--- src/rtl/sigma_delta_pkg.sv ---
// rtl/sigma_delta_pkg.sv - shared helpers for the sigma-delta decimator
package sigma_delta_pkg;

   // Integrator guard bits above the input width, and the smallest usable OSR
   localparam int INTEG_GUARD = 2;
   localparam int OSR_MIN     = 2;

   // Integrator width for a given input width
   function automatic int integ_width(input int data_w);
      return data_w + INTEG_GUARD;
   endfunction

   // Bit position of the feedback magnitude, i.e. |fb| = 2^fb_bit
   function automatic int fb_bit(input int data_w);
      return data_w - 1;
   endfunction

   // Ratios below 2 cannot form a frame, so they are raised to 2
   function automatic int unsigned clamp_osr(input int unsigned osr);
      return (osr < OSR_MIN) ? OSR_MIN : osr;
   endfunction

endpackage

--- src/rtl/sd_mod_ch.sv ---
// rtl/sd_mod_ch.sv - one first-order modulator channel with sinc1 ones counter
module sd_mod_ch
   import sigma_delta_pkg::*;
#(
   parameter int DATA_W = 24,
   parameter int OSR_W  = 8
)(
   input  logic              clk,
   input  logic              reset,
   input  logic              en,
   input  logic              frame_start,
   input  logic              frame_end,
   input  logic [DATA_W-1:0] analog_in,
   output logic              bitstream,
   output logic [OSR_W-1:0]  sample_out
);

   localparam int INTEG_W = integ_width(DATA_W);
   localparam int SUM_W   = INTEG_W + 1;

   localparam logic [SUM_W-1:0]   FB_POS    = SUM_W'(1) << fb_bit(DATA_W);
   localparam logic [SUM_W-1:0]   FB_NEG    = ~FB_POS + SUM_W'(1);
   localparam logic [INTEG_W-1:0] INTEG_MAX = {1'b0, {(INTEG_W-1){1'b1}}};
   localparam logic [INTEG_W-1:0] INTEG_MIN = {1'b1, {(INTEG_W-1){1'b0}}};

   logic [INTEG_W-1:0] integ;
   logic [INTEG_W-1:0] integ_next;
   logic [SUM_W-1:0]   sum;
   logic [SUM_W-1:0]   fb;
   logic [OSR_W-1:0]   ones;
   logic [OSR_W-1:0]   ones_next;

   // Decision from the stored integrator, then saturating integrator update
   always_comb begin
      bitstream = ~integ[INTEG_W-1];
      fb        = bitstream ? FB_POS : FB_NEG;
      sum       = {integ[INTEG_W-1], integ}
                + {{(SUM_W-DATA_W){analog_in[DATA_W-1]}}, analog_in}
                - fb;
      if (sum[SUM_W-1] != sum[SUM_W-2]) begin
         integ_next = sum[SUM_W-1] ? INTEG_MIN : INTEG_MAX;
      end else begin
         integ_next = sum[INTEG_W-1:0];
      end
      // A new frame counts from scratch regardless of any leftover count
      ones_next = (frame_start ? '0 : ones) + OSR_W'(bitstream);
   end

   // Integrator, running ones count and the completed-frame sample register
   always_ff @(posedge clk) begin
      if (reset) begin
         integ      <= '0;
         ones       <= '0;
         sample_out <= '0;
      end else if (en) begin
         integ <= integ_next;
         if (frame_end) begin
            sample_out <= ones_next;
            ones       <= '0;
         end else begin
            ones <= ones_next;
         end
      end
   end

endmodule

--- src/rtl/sigma_delta_decimator.sv ---
// rtl/sigma_delta_decimator.sv - multi-channel sigma-delta modulator with boxcar decimator
module sigma_delta_decimator
   import sigma_delta_pkg::*;
#(
   parameter int DATA_W = 24,
   parameter int CH     = 2,
   parameter int OSR_W  = 8
)(
   input  logic                  clk,
   input  logic                  reset,
   input  logic                  en,
   input  logic [OSR_W-1:0]      osr_cfg,
   input  logic [CH*DATA_W-1:0]  analog_in,
   output logic [CH-1:0]         bitstream,
   output logic [CH*OSR_W-1:0]   sample_out,
   output logic                  sample_valid,
   input  logic                  sample_ready,
   output logic                  overrun,
   input  logic                  overrun_clr
);

   logic [OSR_W-1:0] fcnt;
   logic [OSR_W-1:0] osr_act;
   logic             frame_start;
   logic             frame_end;
   logic             accept;

   // Frame boundaries; osr_act is never below 2 so start and end never coincide
   always_comb begin
      frame_start = en && (fcnt == '0);
      frame_end   = en && (fcnt == osr_act - OSR_W'(1));
      accept      = sample_valid && sample_ready;
   end

   // Frame counter; the ratio is captured only at frame start
   always_ff @(posedge clk) begin
      if (reset) begin
         fcnt    <= '0;
         osr_act <= OSR_W'(OSR_MIN);
      end else if (en) begin
         if (frame_start) begin
            osr_act <= OSR_W'(clamp_osr(32'(osr_cfg)));
         end
         fcnt <= frame_end ? '0 : fcnt + OSR_W'(1);
      end
   end

   // Output handshake and sticky overrun; a new frame beats both accept and clear
   always_ff @(posedge clk) begin
      if (reset) begin
         sample_valid <= 1'b0;
         overrun      <= 1'b0;
      end else begin
         if (frame_end) begin
            sample_valid <= 1'b1;
         end else if (accept) begin
            sample_valid <= 1'b0;
         end
         if (frame_end && sample_valid && !sample_ready) begin
            overrun <= 1'b1;
         end else if (overrun_clr) begin
            overrun <= 1'b0;
         end
      end
   end

   for (genvar c = 0; c < CH; c++) begin : g_ch
      sd_mod_ch #(
         .DATA_W (DATA_W),
         .OSR_W  (OSR_W)
      ) u_ch (
         .clk         (clk),
         .reset       (reset),
         .en          (en),
         .frame_start (frame_start),
         .frame_end   (frame_end),
         .analog_in   (analog_in[c*DATA_W +: DATA_W]),
         .bitstream   (bitstream[c]),
         .sample_out  (sample_out[c*OSR_W +: OSR_W])
      );
   end

endmodule

--- config.mk ---
export PLATFORM = ihp-sg13g2
export DESIGN_NAME = sigma_delta_decimator
export DESIGN_NICKNAME = d
export VERILOG_FILES = /design/src/rtl/sigma_delta_pkg.sv /design/src/rtl/sd_mod_ch.sv /design/src/rtl/sigma_delta_decimator.sv
export SDC_FILE = /design/constraint.sdc
export NUM_CORES = 1
export LEC_CHECK = 0
export BUFFER_PORTS_ARGS = -buffer_cell sg13g2_buf_2
export CAP_MARGIN = 10
export CORE_MARGIN = 35
export CORE_UTILIZATION = 39
export DETAILED_ROUTE_END_ITERATION = 7
export PLACE_DENSITY_LB_ADDON = 0.3
export SYNTH_ARGS = -nofsm -noshare
export SYNTH_HDL_FRONTEND = slang
export SYNTH_SLANG_ARGS = --single-unit
--- constraint.sdc ---
create_clock -name clk -period 4.1 [get_ports clk]
set_clock_uncertainty 0.2 [all_clocks]
set_input_delay 0.205 -clock clk [delete_from_list [all_inputs] [get_ports clk]]
set_output_delay 0.205 -clock clk [all_outputs]
set_load 0.03 [all_outputs]
-- Word level (Yosys, flattened, before mapping)
Index checks and enable logic that the tools add are counted.
- flip-flop bits (word level): 102
- input bits: 61
- output and inout port bits: 20
- word-level logic and storage cells: 51
- add/sub/neg operators: 8
- order comparisons: 1
- equality and inequality tests: 3
- mux-type cells: 16
- bitwise gates (word level): 2
- reductions and logical operators: 11
- operators by type and width (cell ; count):
    $mux 26 ; 4
    $add 26x24->27 ; 2
    $mux 27 ; 2
    $sub 27x27->27 ; 2
    $mux 8 ; 6
    $add 8x1->8 ; 2
    $add 8x1->8 const B ; 1
    $eq 8x8->1 ; 1
    $logic_not 8->1 ; 1
    $lt 8x2->1 const B ; 1
    $sub 8x1->8 const B ; 1
    $logic_and 1x1->1 ; 5
    $mux 1 ; 4
    $reduce_and 2->1 ; 2
    $reduce_bool 2->1 ; 2
    $ne 1x1->1 ; 2
    $not 1->1 ; 2
    $logic_not 1->1 ; 1

-- Logic depth before layout (Yosys ltp)
Gate-level depths: netlist (run 1).
- depth after elaboration: 6
- mapped depth: 16
- gate-level depth less buffers: 14

-- Modules after synthesis
A second synthesis (run 1) with hierarchy kept.
- cells, all modules: 1102
- area total of the unflattened synthesis: 15145.4 um^2
- modules (own cells, without submodules) (module ; times used ; cells each ; area an instance (um^2)):
    sd_mod_ch ; 2 ; 487 ; 6551.2
    sigma_delta_decimator ; 1 ; 128 ; 2043.0

-- Worst setup path after synthesis (run 1)
OpenSTA, ideal clock, no wires.
- path type: reg-to-reg
- start: reg g_ch[1].u_ch.integ[6]
- end: reg g_ch[1].u_ch.integ[24]
- library setup time: 0.122 ns
- arrival: 2.178 ns
- data required time: 3.778 ns
- slack: 1.600 ns
- cell stages (with the launch flop): 17
- clock period less this slack: 2.500 ns
- path through: dfrbpq_1 > buf_16 > or2_1 > buf_4 > xor2_1 > a221oi_1 > nand2b_2 > o21ai_1 > nand3b_1 > a221oi_1 > o21ai_1 > nand4_1 > nand4_1 > a221oi_1 > o21ai_1 > a21oi_2 > mux2_1
- word-level cells in the longest chain between the ends: 4
- ends and longest elaborated chain (element ; line ; text):
    from (decl) ; sd_mod_ch.sv:26 ; logic [INTEG_W-1:0] integ;
    from (signal assigned) ; sd_mod_ch.sv:56 ; integ <= integ_next;
    $add 26x24->27 (*) ; sd_mod_ch.sv:38 ; + {{(SUM_W-DATA_W){analog_in[DATA_W-1]}}, analog_in}
    $sub 27x27->27 (*) ; sd_mod_ch.sv:39 ; - fb;
    $mux 26 or $ne 1x1->1 (tied branches) ; sd_mod_ch.sv:41, sd_mod_ch.sv:40 ;
    $mux 26 (*) ; sd_mod_ch.sv:40 ; if (sum[SUM_W-1] != sum[SUM_W-2]) begin
Mark *: on every way between the ends. The rest lies on a longest branch, timed or not.
A chain may end at the register's enable or synchronous reset.

-- Worst setup path in the final report (run 1)
- start: in analog_in[24]
- end: reg g_ch[1].u_ch.integ[24]
- word-level cells in the longest chain between the ends: 4
- ends and longest elaborated chain (element ; line ; text):
    from (decl) ; sigma_delta_decimator.sv:13 ; input logic [CH*DATA_W-1:0] analog_in,
    $add 26x24->27 (*) ; sd_mod_ch.sv:38 ;
    $sub 27x27->27 (*) ; sd_mod_ch.sv:39 ;
    $mux 26 or $ne 1x1->1 (tied branches) ; sd_mod_ch.sv:41, sd_mod_ch.sv:40 ;
    $mux 26 (*) ; sd_mod_ch.sv:40 ;
Marked as above.

==> results of run 1 <==
==> power by group through the flow <==
stage / Clock, uW / Combinational [uW] / Sequential [uW]
2_1_floorplan: 0 / 924 / 1610
3_3_place_gp: 0 / 985 / 1680
3_5_place_dp: 0 / 998 / 1680
4_1_cts: 932 / 1010 / 1670
5_1_grt: 965 / 1130 / 1690
6_report: 902 / 1010 / 1670
==> sequential cells by signal (all words and copies together) (netlist names) <==
name and flops:
g_ch.u_ch.integ 52, g_ch.u_ch.ones 16, g_ch.u_ch.sample_out 16, fcnt 8
osr_act 8, overrun 1, sample_valid 1
==> critical path, cell delays in order <==
cell	delay (ns)
dlygate4sd3_1	0.34
buf_2	0.08
and2_2	0.11
a221oi_1	0.10
o21ai_1	0.22
a21oi_2	0.11
o21ai_1	0.21
nand3b_1	0.19
a221oi_1	0.38
o21ai_1	0.18
nand4_1	0.10
nand4_1	0.12
a221oi_1	0.24
o21ai_1	0.11
a21oi_2	0.07
mux2_1	0.16
==> cell type report <==
class                   instances  share of cell area
repair buffers                142              0.0792
clock inverters                10             0.00329
tie cells                     102              0.0447
clock buffers                  17              0.0453
inverters                      28             0.00953
multi-input cells             860               0.516
flip-flops and latches        102               0.302
==> worst paths after layout <==
| path | startpoint | end | slack (ns) | depth (start not counted) |
|---|---|---|---|---|
| min reg2reg | g_ch[0].u_ch.sample_out[3] | g_ch[0].u_ch.sample_out[3] | 0.10 | 2 |
| max | analog_in[24] | g_ch[1].u_ch.integ[24] | 1.14 | 16 |
| max reg2reg | osr_act[1] | overrun | 1.15 | 11 |
| min | analog_in[43] | g_ch[1].u_ch.integ[19] | 0.03 | 5 |
==> stage by stage <==
step           utilization  std cells  hold slack, ns  cell area (um2)
2_1_floorplan            -       1190          0.0877            15300
3_3_place_gp         0.424       1219          0.0895            15500
3_5_place_dp         0.424       1219          0.0933            15500
4_1_cts              0.453       1261        0.000116            16600
5_1_grt              0.453       1261          0.0140            16600
6_report             0.453       1261          0.0255            16600
==> layout by cell type, fill, tap and decap left out, types with 14 or more instances in the layout <==
cell type	instances
nor2b_1	28
xor2_1	75
nand2b_1	36
a21o_1	16
a22oi_1	17
nor4_1	18
dlygate4sd3_1	15
buf_16	16
a221oi_1	14
nand2_1	122
dfrbpq_1	102
and2_1	25
tiehi	102
inv_1	37
nor2_1	157
buf_2	80
nand3_1	30
nor3_1	23
a21oi_1	84
buf_1	47
xnor2_1	79
o21ai_1	71
or2_1	17
==> per-layer routing <==
| metal | part of all wire | routed length [um] | track usage | vias up |
|---|---|---|---|---|
| Metal4 | 0.013 | 358 | 0 | 0 |
| Metal2 | 0.57 | 15300 | 0.132 | 2960 |
| Metal5 | 0 | 0 | 0 | - |
| Metal1 | - | - | - | 3903 |
| Metal3 | 0.41 | 11000 | 0.0775 | 72 |
==> kinds of logic after synthesis <==
kind of cell / count (synthesis) / share of synthesized area
buffers and inverters: 126 / 0.0724
and+or+nand+nor: 492 / 0.281
xor gates and xnor gates: 154 / 0.153
DFF: 102 / 0.342
other: 1 / 0.000497
AOI/OAI and AO/OA: 204 / 0.139
muxes: 10 / 0.0124
==> what timing repair did <==
action,in CTS,in global routing
hold endpoints to repair,20,0
setup buffers,0,0
hold buffers,15,0
==> out/results.ini, run 1 <==
[outcome]
status=complete, but fails checks
failed_checks=fanout limit

[logic_synthesis]
yosysWarnings=1
synth.ff_latch_count=102
yosys.area.top_type=dfrbpq_1
yosysSeqAreaShare=0.342
yosys.area.top_type_share=0.342
ys.flop_type=dfrbpq_1
syn_area_um2=14600
synth.distinct_cells=37
synth.avg_cell_area_um2=13.4
netlist_instances=1089
yosysMostFrequentCell=nor2_1
synthTopCellsByArea=dfrbpq_1 34%, xnor2_1 7.9%, nor2_1 7.8%
synth_commonest_cells=157 x nor2_1, 122 x nand2_1, 102 x dfrbpq_1

[sta]
rsz0062_at_grt=false
fanout_violations=1
fin_ws_ns=1.14
setup_tns_ns=0
hold_viol=0
fmax_ghz=0.338
post-route-period-util=0.722
maxSlewHeadroom=0.745
report.final.slew_viol_count=0
setup_viol=0
tightest_slew_ns=0.639
period_needed_ns=2.96

[floorplanning]
die_w_um=264
initial_core_util=0.400
n_tap_cell=0
std_cell_rows=50
die_h_um=264
core_um2=36600
ioPinCount=81
dieArea_um2=69500

[placement]
hpwl_um=21100
portBuffers=80
dpl_worst_slack_ns=1.11
gp_congestion=0.500

[route]
wl_per_cell_um=21.2
first_iter_violations=360
post-route-drc-count=0
dr.pass1.iters=4
drtAntennaViolNets=0
via_count=6935
wl_um=26700
via_per_inst=5.50

[finish]
syn2layout_area_growth_pct=13.3
drive_gt1_frac=0.0825
fin_nets=1314
diodes=0
final.fill_count=2299
register_area_um2=5000
multi_input_area_um2=8550

[power_and_ir_drop]
power.density_nw_per_um2=216
p_int_uw=2620
ir_worst_vdd_mv=6.13
power_uw=3580
power_switching_uw=960
power_leakage_uw=1.31
swShare=0.268
p_clk_frac=0.252
seq_power_share=0.466
pwr-share-comb=0.282

[clock_network]
cts_tree=built
cts_sinks=102
htree_levels=4
clk_pin_slew_worst_paths_ns=0.03
root_buffer=buf_8
cts_resized=0
clk_latency_ns=0.30
cts_buffers=17
clock_path_buffers=2

[worst_hold_path]
hold_class=in -> reg

[setup_path]
worst_setup_path_end_kind=register
arrival_ns=2.94
crit_fanout=4
required_ns=4.09
path_class=in -> reg
cp-start-kind=input port

[global_route]
grt_max_degree=17
grt_overflow_total=0
grt_pass1_wl_um=42800
gr-usage-all-layers=0.0510
grt_pass1_vias=7064
antenna_found_initial=0

[job]
max-cap-violations=0

No activity file was read; power rests on OpenSTA's default activity.
==> inputs of run 2 (changes only) <==
==> constraint.sdc (replaced) <==
create_clock -name clk -period 2.8 [get_ports clk]
set_clock_uncertainty 0.2 [all_clocks]
set_input_delay 0.14 -clock clk [delete_from_list [all_inputs] [get_ports clk]]
set_output_delay 0.14 -clock clk [all_outputs]
set_load 0.03 [all_outputs]
==> run 2 against run 1 <==
Against the previous run: the run still ends with fanout limit unresolved; global-route usage rose by 0.079 points; sequential cell count unchanged; sequential power grew 46%; clock power up 47%; cell area grew 4.2%; combinational power rose by 55%; largest power group unchanged; core utilization grew 1.9 points.
==> out/results.ini, run 2 (same netlist as run 1, synthesis figures left out) <==
[placement]
portBuffers=80
hpwl_um=21500
gp_congestion=0.501

[global_route]
grt_pass1_wl_um=43300
grt_overflow_total=0
gr-usage-all-layers=0.0518
antenna_found_initial=0
grt_max_degree=17
grt_pass1_vias=7195

[setup_path]
crit_fanout=7
path_class=in -> reg
arrival_ns=2.59
max_stage_delay_ns=0.36
cpMostUsedCell=o21ai_1
r2r_cells=16
reg2reg_slack_ns=0.21
cp-start-kind=input port
cp_num_buf_inv=4
worstPathCellList=dlygate4sd3_1 > buf_2 > a21oi_1 > o21ai_1 > a221oi_1 > o21ai_1 > o21ai_1 > buf_4 > a221oi_1 > buf_2 > nor4_2 > nor4_1 > nor3_2 > a21oi_1 > o21ai_1 > mux2_1 > xnor2_1 > nor2_1
cp.depth=18
cp_top_family=compound AO/OA/AOI/OAI gates
rr_endpoint=g_ch[0].u_ch.integ[24]
crit_path_top_delay_cell=dlygate4sd3_1
r2r-start=g_ch[0].u_ch.integ[3]
worst_setup_path_end_kind=register
required_ns=2.78

[floorplanning]
die_w_um=264
n_tap_cell=0
die_h_um=264
std_cell_rows=50
core_um2=36600
initial_core_util=0.400
dieArea_um2=69500
ioPinCount=81

[clock_network]
cts_buffers=17
cts_tree=built
root_buffer=buf_8
clk_pin_slew_worst_paths_ns=0.03
cts_sinks=102
htree_levels=4
clk_latency_ns=0.31
clock_path_buffers=2

[finish]
drive_gt1_frac=0.0866
fin_nets=1369
utilization=0.472
reg_top3=g_ch.u_ch.integ: 52 flops, g_ch.u_ch.ones: 16 flops, g_ch.u_ch.sample_out: 16 flops
register_area_um2=5000
final_cell_mix=157 x nor2_1, 122 x nand2_1, 102 x tiehi, 100 x dfrbpq_1, 84 x a21oi_1
largest_reg_flops=52
multi_input_area_um2=8600
syn2layout_area_growth_pct=18.1
regMostFlops=g_ch.u_ch.integ
final_common_cell=nor2_1
diodes=0
final.fill_count=2256

[route]
dr_wl_metal3_um=11200
top_layer=Metal4
via_count=7240
wl_um=27300
post-route-drc-count=0
via_per_inst=5.50
first_iter_violations=296
dr.pass1.iters=4
wl_metal4_um=431
drtAntennaViolNets=0
wl_metal2_um=15600
wl_per_cell_um=20.7

[sta]
tightest_slew_ns=0.268
hold_viol=0
maxSlewHeadroom=0.893
report.final.slew_viol_count=0
fmax_ghz=0.382
setup_tns_ns=0
fanout_violations=1
setup_viol=0
period_needed_ns=2.62
post-route-period-util=0.935

[worst_hold_path]
hold_end=g_ch[1].u_ch.integ[3]
hold_class=in -> reg
worstHoldStart=analog_in[27]
holdPathStages=6

[outcome]
failed_checks=fanout limit
status=complete, but fails checks

[power_and_ir_drop]
ir_worst_vdd_mv=7.09
power.density_nw_per_um2=309
power_uw=5340
power_leakage_uw=1.28

[job]
max-cap-violations=0

[run 2: cell types whose count changed in the layout (fill, tap and decap cells not counted), moves of 2 or more]
| cell | delta |
|---|---|
| dlygate4sd3_1 | +24 |
| nor4_1 | -4 |
| dfrbpq_2 | +2 |
| dfrbpq_1 | -2 |
| nor4_2 | +4 |
| buf_1 | +28 |
[run 2: worst max-delay path by stage]
stage | slack, ns | end | start
floorplan | 0.30 | g_ch[1].u_ch.integ[24] | g_ch[1].u_ch.integ[6]
global placement | 0.12 | g_ch[0].u_ch.integ[24] | g_ch[0].u_ch.integ[7]
detailed placement | 0.02 | g_ch[0].u_ch.integ[24] | g_ch[0].u_ch.integ[7]
CTS | 0.0004 | g_ch[0].u_ch.integ[24] | g_ch[0].u_ch.integ[7]
global route | -0.04 | g_ch[0].u_ch.integ[25] | g_ch[0].u_ch.integ[3]
finish | 0.18 | g_ch[0].u_ch.integ[24] | analog_in[4]
[run 2: per-layer routing]
layer | track usage | vias up
Metal4 | 0 | 0
Metal5 | 0 | -
Metal2 | 0.134 | 3144
Metal3 | 0.0785 | 82
Metal1 | - | 4014
[run 2: timing repair]
item                                    CTS  global route
hold endpoints to repair                 45             0
pin swaps                                 1            18
gates cloned                              0             0
hold buffers                             40             0
endpoints found under the setup margin    1             9
setup buffers                             0            15
resized for setup                         0            10
[run 2: layout make-up]
class,instances,area share
clock buffers,17,0.0434
tie cells,102,0.0429
clock inverters,10,0.00316
inverters,28,0.00915
repair buffers,197,0.113
multi-input cells,860,0.499
flip-flops and latches,102,0.290
[run 2: tightest hold or removal path, delay by kind of cell]
| kind | cells | cell delay [ns] |
|---|---|---|
| and+or+nand+nor | 3 | 0.19 |
| buffers and inverters | 1 | 0.06 |
| xor gates and xnor gates | 1 | 0.07 |
| AOI/OAI and AO/OA | 1 | 0.06 |
[run 2: metrics by stage]
stage	setup WS (ns)	std cells	area [um2]	hold slack [ns]
after global placement	0.125	1235	15600	0.0943
after detailed placement	0.0179	1235	15600	0.0946
after floorplan	0.300	1190	15300	0.0458
after CTS	0.000449	1302	17100	0.0134
final	0.183	1316	17200	0.0389
after global routing	-0.0434	1316	17200	0.0190
[run 2: power by group]
part | total [uW] | internal, uW | switching, uW
Combinational | 1570 | 756 | 812
Sequential | 2440 | 2270 | 172
Clock | 1330 | 867 | 459
==> inputs of run 3 (changes only) <==
==> constraint.sdc (replaced) <==
create_clock -name clk -period 2.8 [get_ports clk]
set_clock_uncertainty 0.2 [all_clocks]
set_input_delay 0.42 -clock clk [delete_from_list [all_inputs] [get_ports clk]]
set_output_delay 0.42 -clock clk [all_outputs]
set_load 0.03 [all_outputs]
==> run 3 against run 2 <==
Against the previous run: the flow still finishes with violations (fanout limit); sequential cell count unchanged; maximum frequency up 0.91%; global-route usage about the same; routed wire length about the same; critical path type is now reg -> reg; largest cell class unchanged; largest power group unchanged.
==> out/results.ini, run 3 (same netlist as run 1, synthesis figures left out) <==
[outcome]
status=complete, but fails checks
failed_checks=fanout limit

[sta]
fanout_violations=1
period_needed_ns=2.59
post-route-period-util=0.926
maxSlewHeadroom=0.823
tightest_slew_ns=0.444
fmax_ghz=0.386
hold_viol=0
fin_ws_ns=0.207
report.final.slew_viol_count=0
setup_viol=0

[clock_network]
cts_sinks=102
clk_pin_slew_worst_paths_ns=0.03
clock_path_buffers=2
cts_tree=built
htree_levels=4
hold_buffers=0
cts_buffers=17
root_buffer=buf_8
clk_latency_ns=0.30

[finish]
syn2layout_area_growth_pct=16.0
fin_area_um2=16900
regMostFlops=g_ch.u_ch.integ
largest_reg_flops=52
final_common_cell=nor2_1
reg_top3=g_ch.u_ch.integ: 52 flops, g_ch.u_ch.ones: 16 flops, g_ch.u_ch.sample_out: 16 flops
fin_nets=1377
utilization=0.463
drive_gt1_frac=0.0914
diodes=0
final_cell_mix=157 x nor2_1, 122 x nand2_1, 116 x buf_1, 102 x tiehi, 98 x dfrbpq_1

[floorplanning]
ioPinCount=81
n_tap_cell=0
initial_core_util=0.400
die_h_um=264
std_cell_rows=50
die_w_um=264
dieArea_um2=69500
core_um2=36600

[route]
dr_wl_metal3_um=11400
wl_metal4_um=411
wl_um=27300
first_iter_violations=342
drtAntennaViolNets=0
via_count=7190
dr.pass1.iters=4
wl_metal2_um=15500
via_per_inst=5.43
wl_per_cell_um=20.6
post-route-drc-count=0

[setup_path]
cp_top_family=compound AO/OA/AOI/OAI gates
max_stage_delay_ns=0.24
crit_path_top_delay_cell=dfrbpq_1
required_ns=2.78
cp.depth=18
cp_num_buf_inv=4
worstPathCellList=xor2_1 > mux2_1 > a21o_1 > nor4_2 > buf_2 > o21ai_1 > buf_2 > a221oi_1 > buf_2 > nor4_2 > nor4_1 > nor3_2 > a21oi_1 > o21ai_1 > buf_1 > a21oi_1 > or2_1 > a21oi_1
path_class=reg -> reg
arrival_ns=2.58
r2r_cells=18
worst_setup_path_end_kind=register
cp-start-kind=register
crit_fanout=5

[power_and_ir_drop]
power.density_nw_per_um2=316
power_uw=5350
power_leakage_uw=1.28
ir_worst_vdd_mv=8.28

[placement]
dpl_worst_slack_ns=-0.126
place_area_um2=16000
hpwl_um=22100
portBuffers=80
gp_congestion=0.499

[global_route]
grt_max_degree=17
grt_pass1_vias=7212
grt_pass1_wl_um=43600
gr-usage-all-layers=0.0520
grt_overflow_total=0
antenna_found_initial=0

[job]
max-cap-violations=0

[worst_hold_path]
holdPathStages=2
hold_class=in -> reg

-- run 3: changes by cell type in the layout (fill, tap and decap cells not counted), sizes merged --
| cell | delta |
|---|---|
| buf | +48 |
| dlygate4sd2 | -1 |
| dlygate4sd3 | -39 |
-- run 3: path summary, 6_finish.rpt --
| path | start | to | slack (ns) |
|---|---|---|---|
| worst max-delay path | g_ch[0].u_ch.integ[5] | g_ch[0].u_ch.integ[25] | 0.21 |
| worst min-delay path | reset | g_ch[1].u_ch.sample_out[2] | 0.08 |
| worst max register to register | g_ch[0].u_ch.integ[5] | g_ch[0].u_ch.integ[25] | 0.21 |
| worst min register to register | g_ch[0].u_ch.sample_out[0] | g_ch[0].u_ch.sample_out[0] | 0.10 |
-- run 3: routing by layer --
layer,vias up,part of all wire,global-route usage
Metal1,4024,-,-
Metal3,75,0.42,0.0804
Metal5,-,0,0
Metal2,3091,0.57,0.133
Metal4,0,0.015,0
-- run 3: cell type report --
cell class / instances / area (um2)
Timing Repair Buffer: 205 / 1650
Multi-Input combinational cell: 860 / 8590
Clock inverter: 10 / 54.4
Tie cell: 102 / 740
Clock buffer: 17 / 749
Sequential cell: 102 / 5000
Inverter: 28 / 158
Fill cell: 2328 / 19600
-- run 3: where the power goes --
part           switching [uW]  internal, uW
logic                     817           764
clock network             453           867
registers                 174          2270
-- run 3: timing repair --
| item | CTS | global route |
|---|---|---|
| endpoints found under the setup margin | 0 | 5 |
| resized for setup | 0 | 8 |
| setup buffers | 0 | 9 |
-- run 3: through the flow --
stage          hold WS, ns  std cells  TNS [ns]
2_1_floorplan       0.0877       1190         0
6_report            0.0804       1324         0
4_1_cts             0.0601       1315         0
5_1_grt             0.0582       1324  -0.00739
3_3_place_gp        0.0905       1288    -0.121
3_5_place_dp        0.0949       1288    -0.302
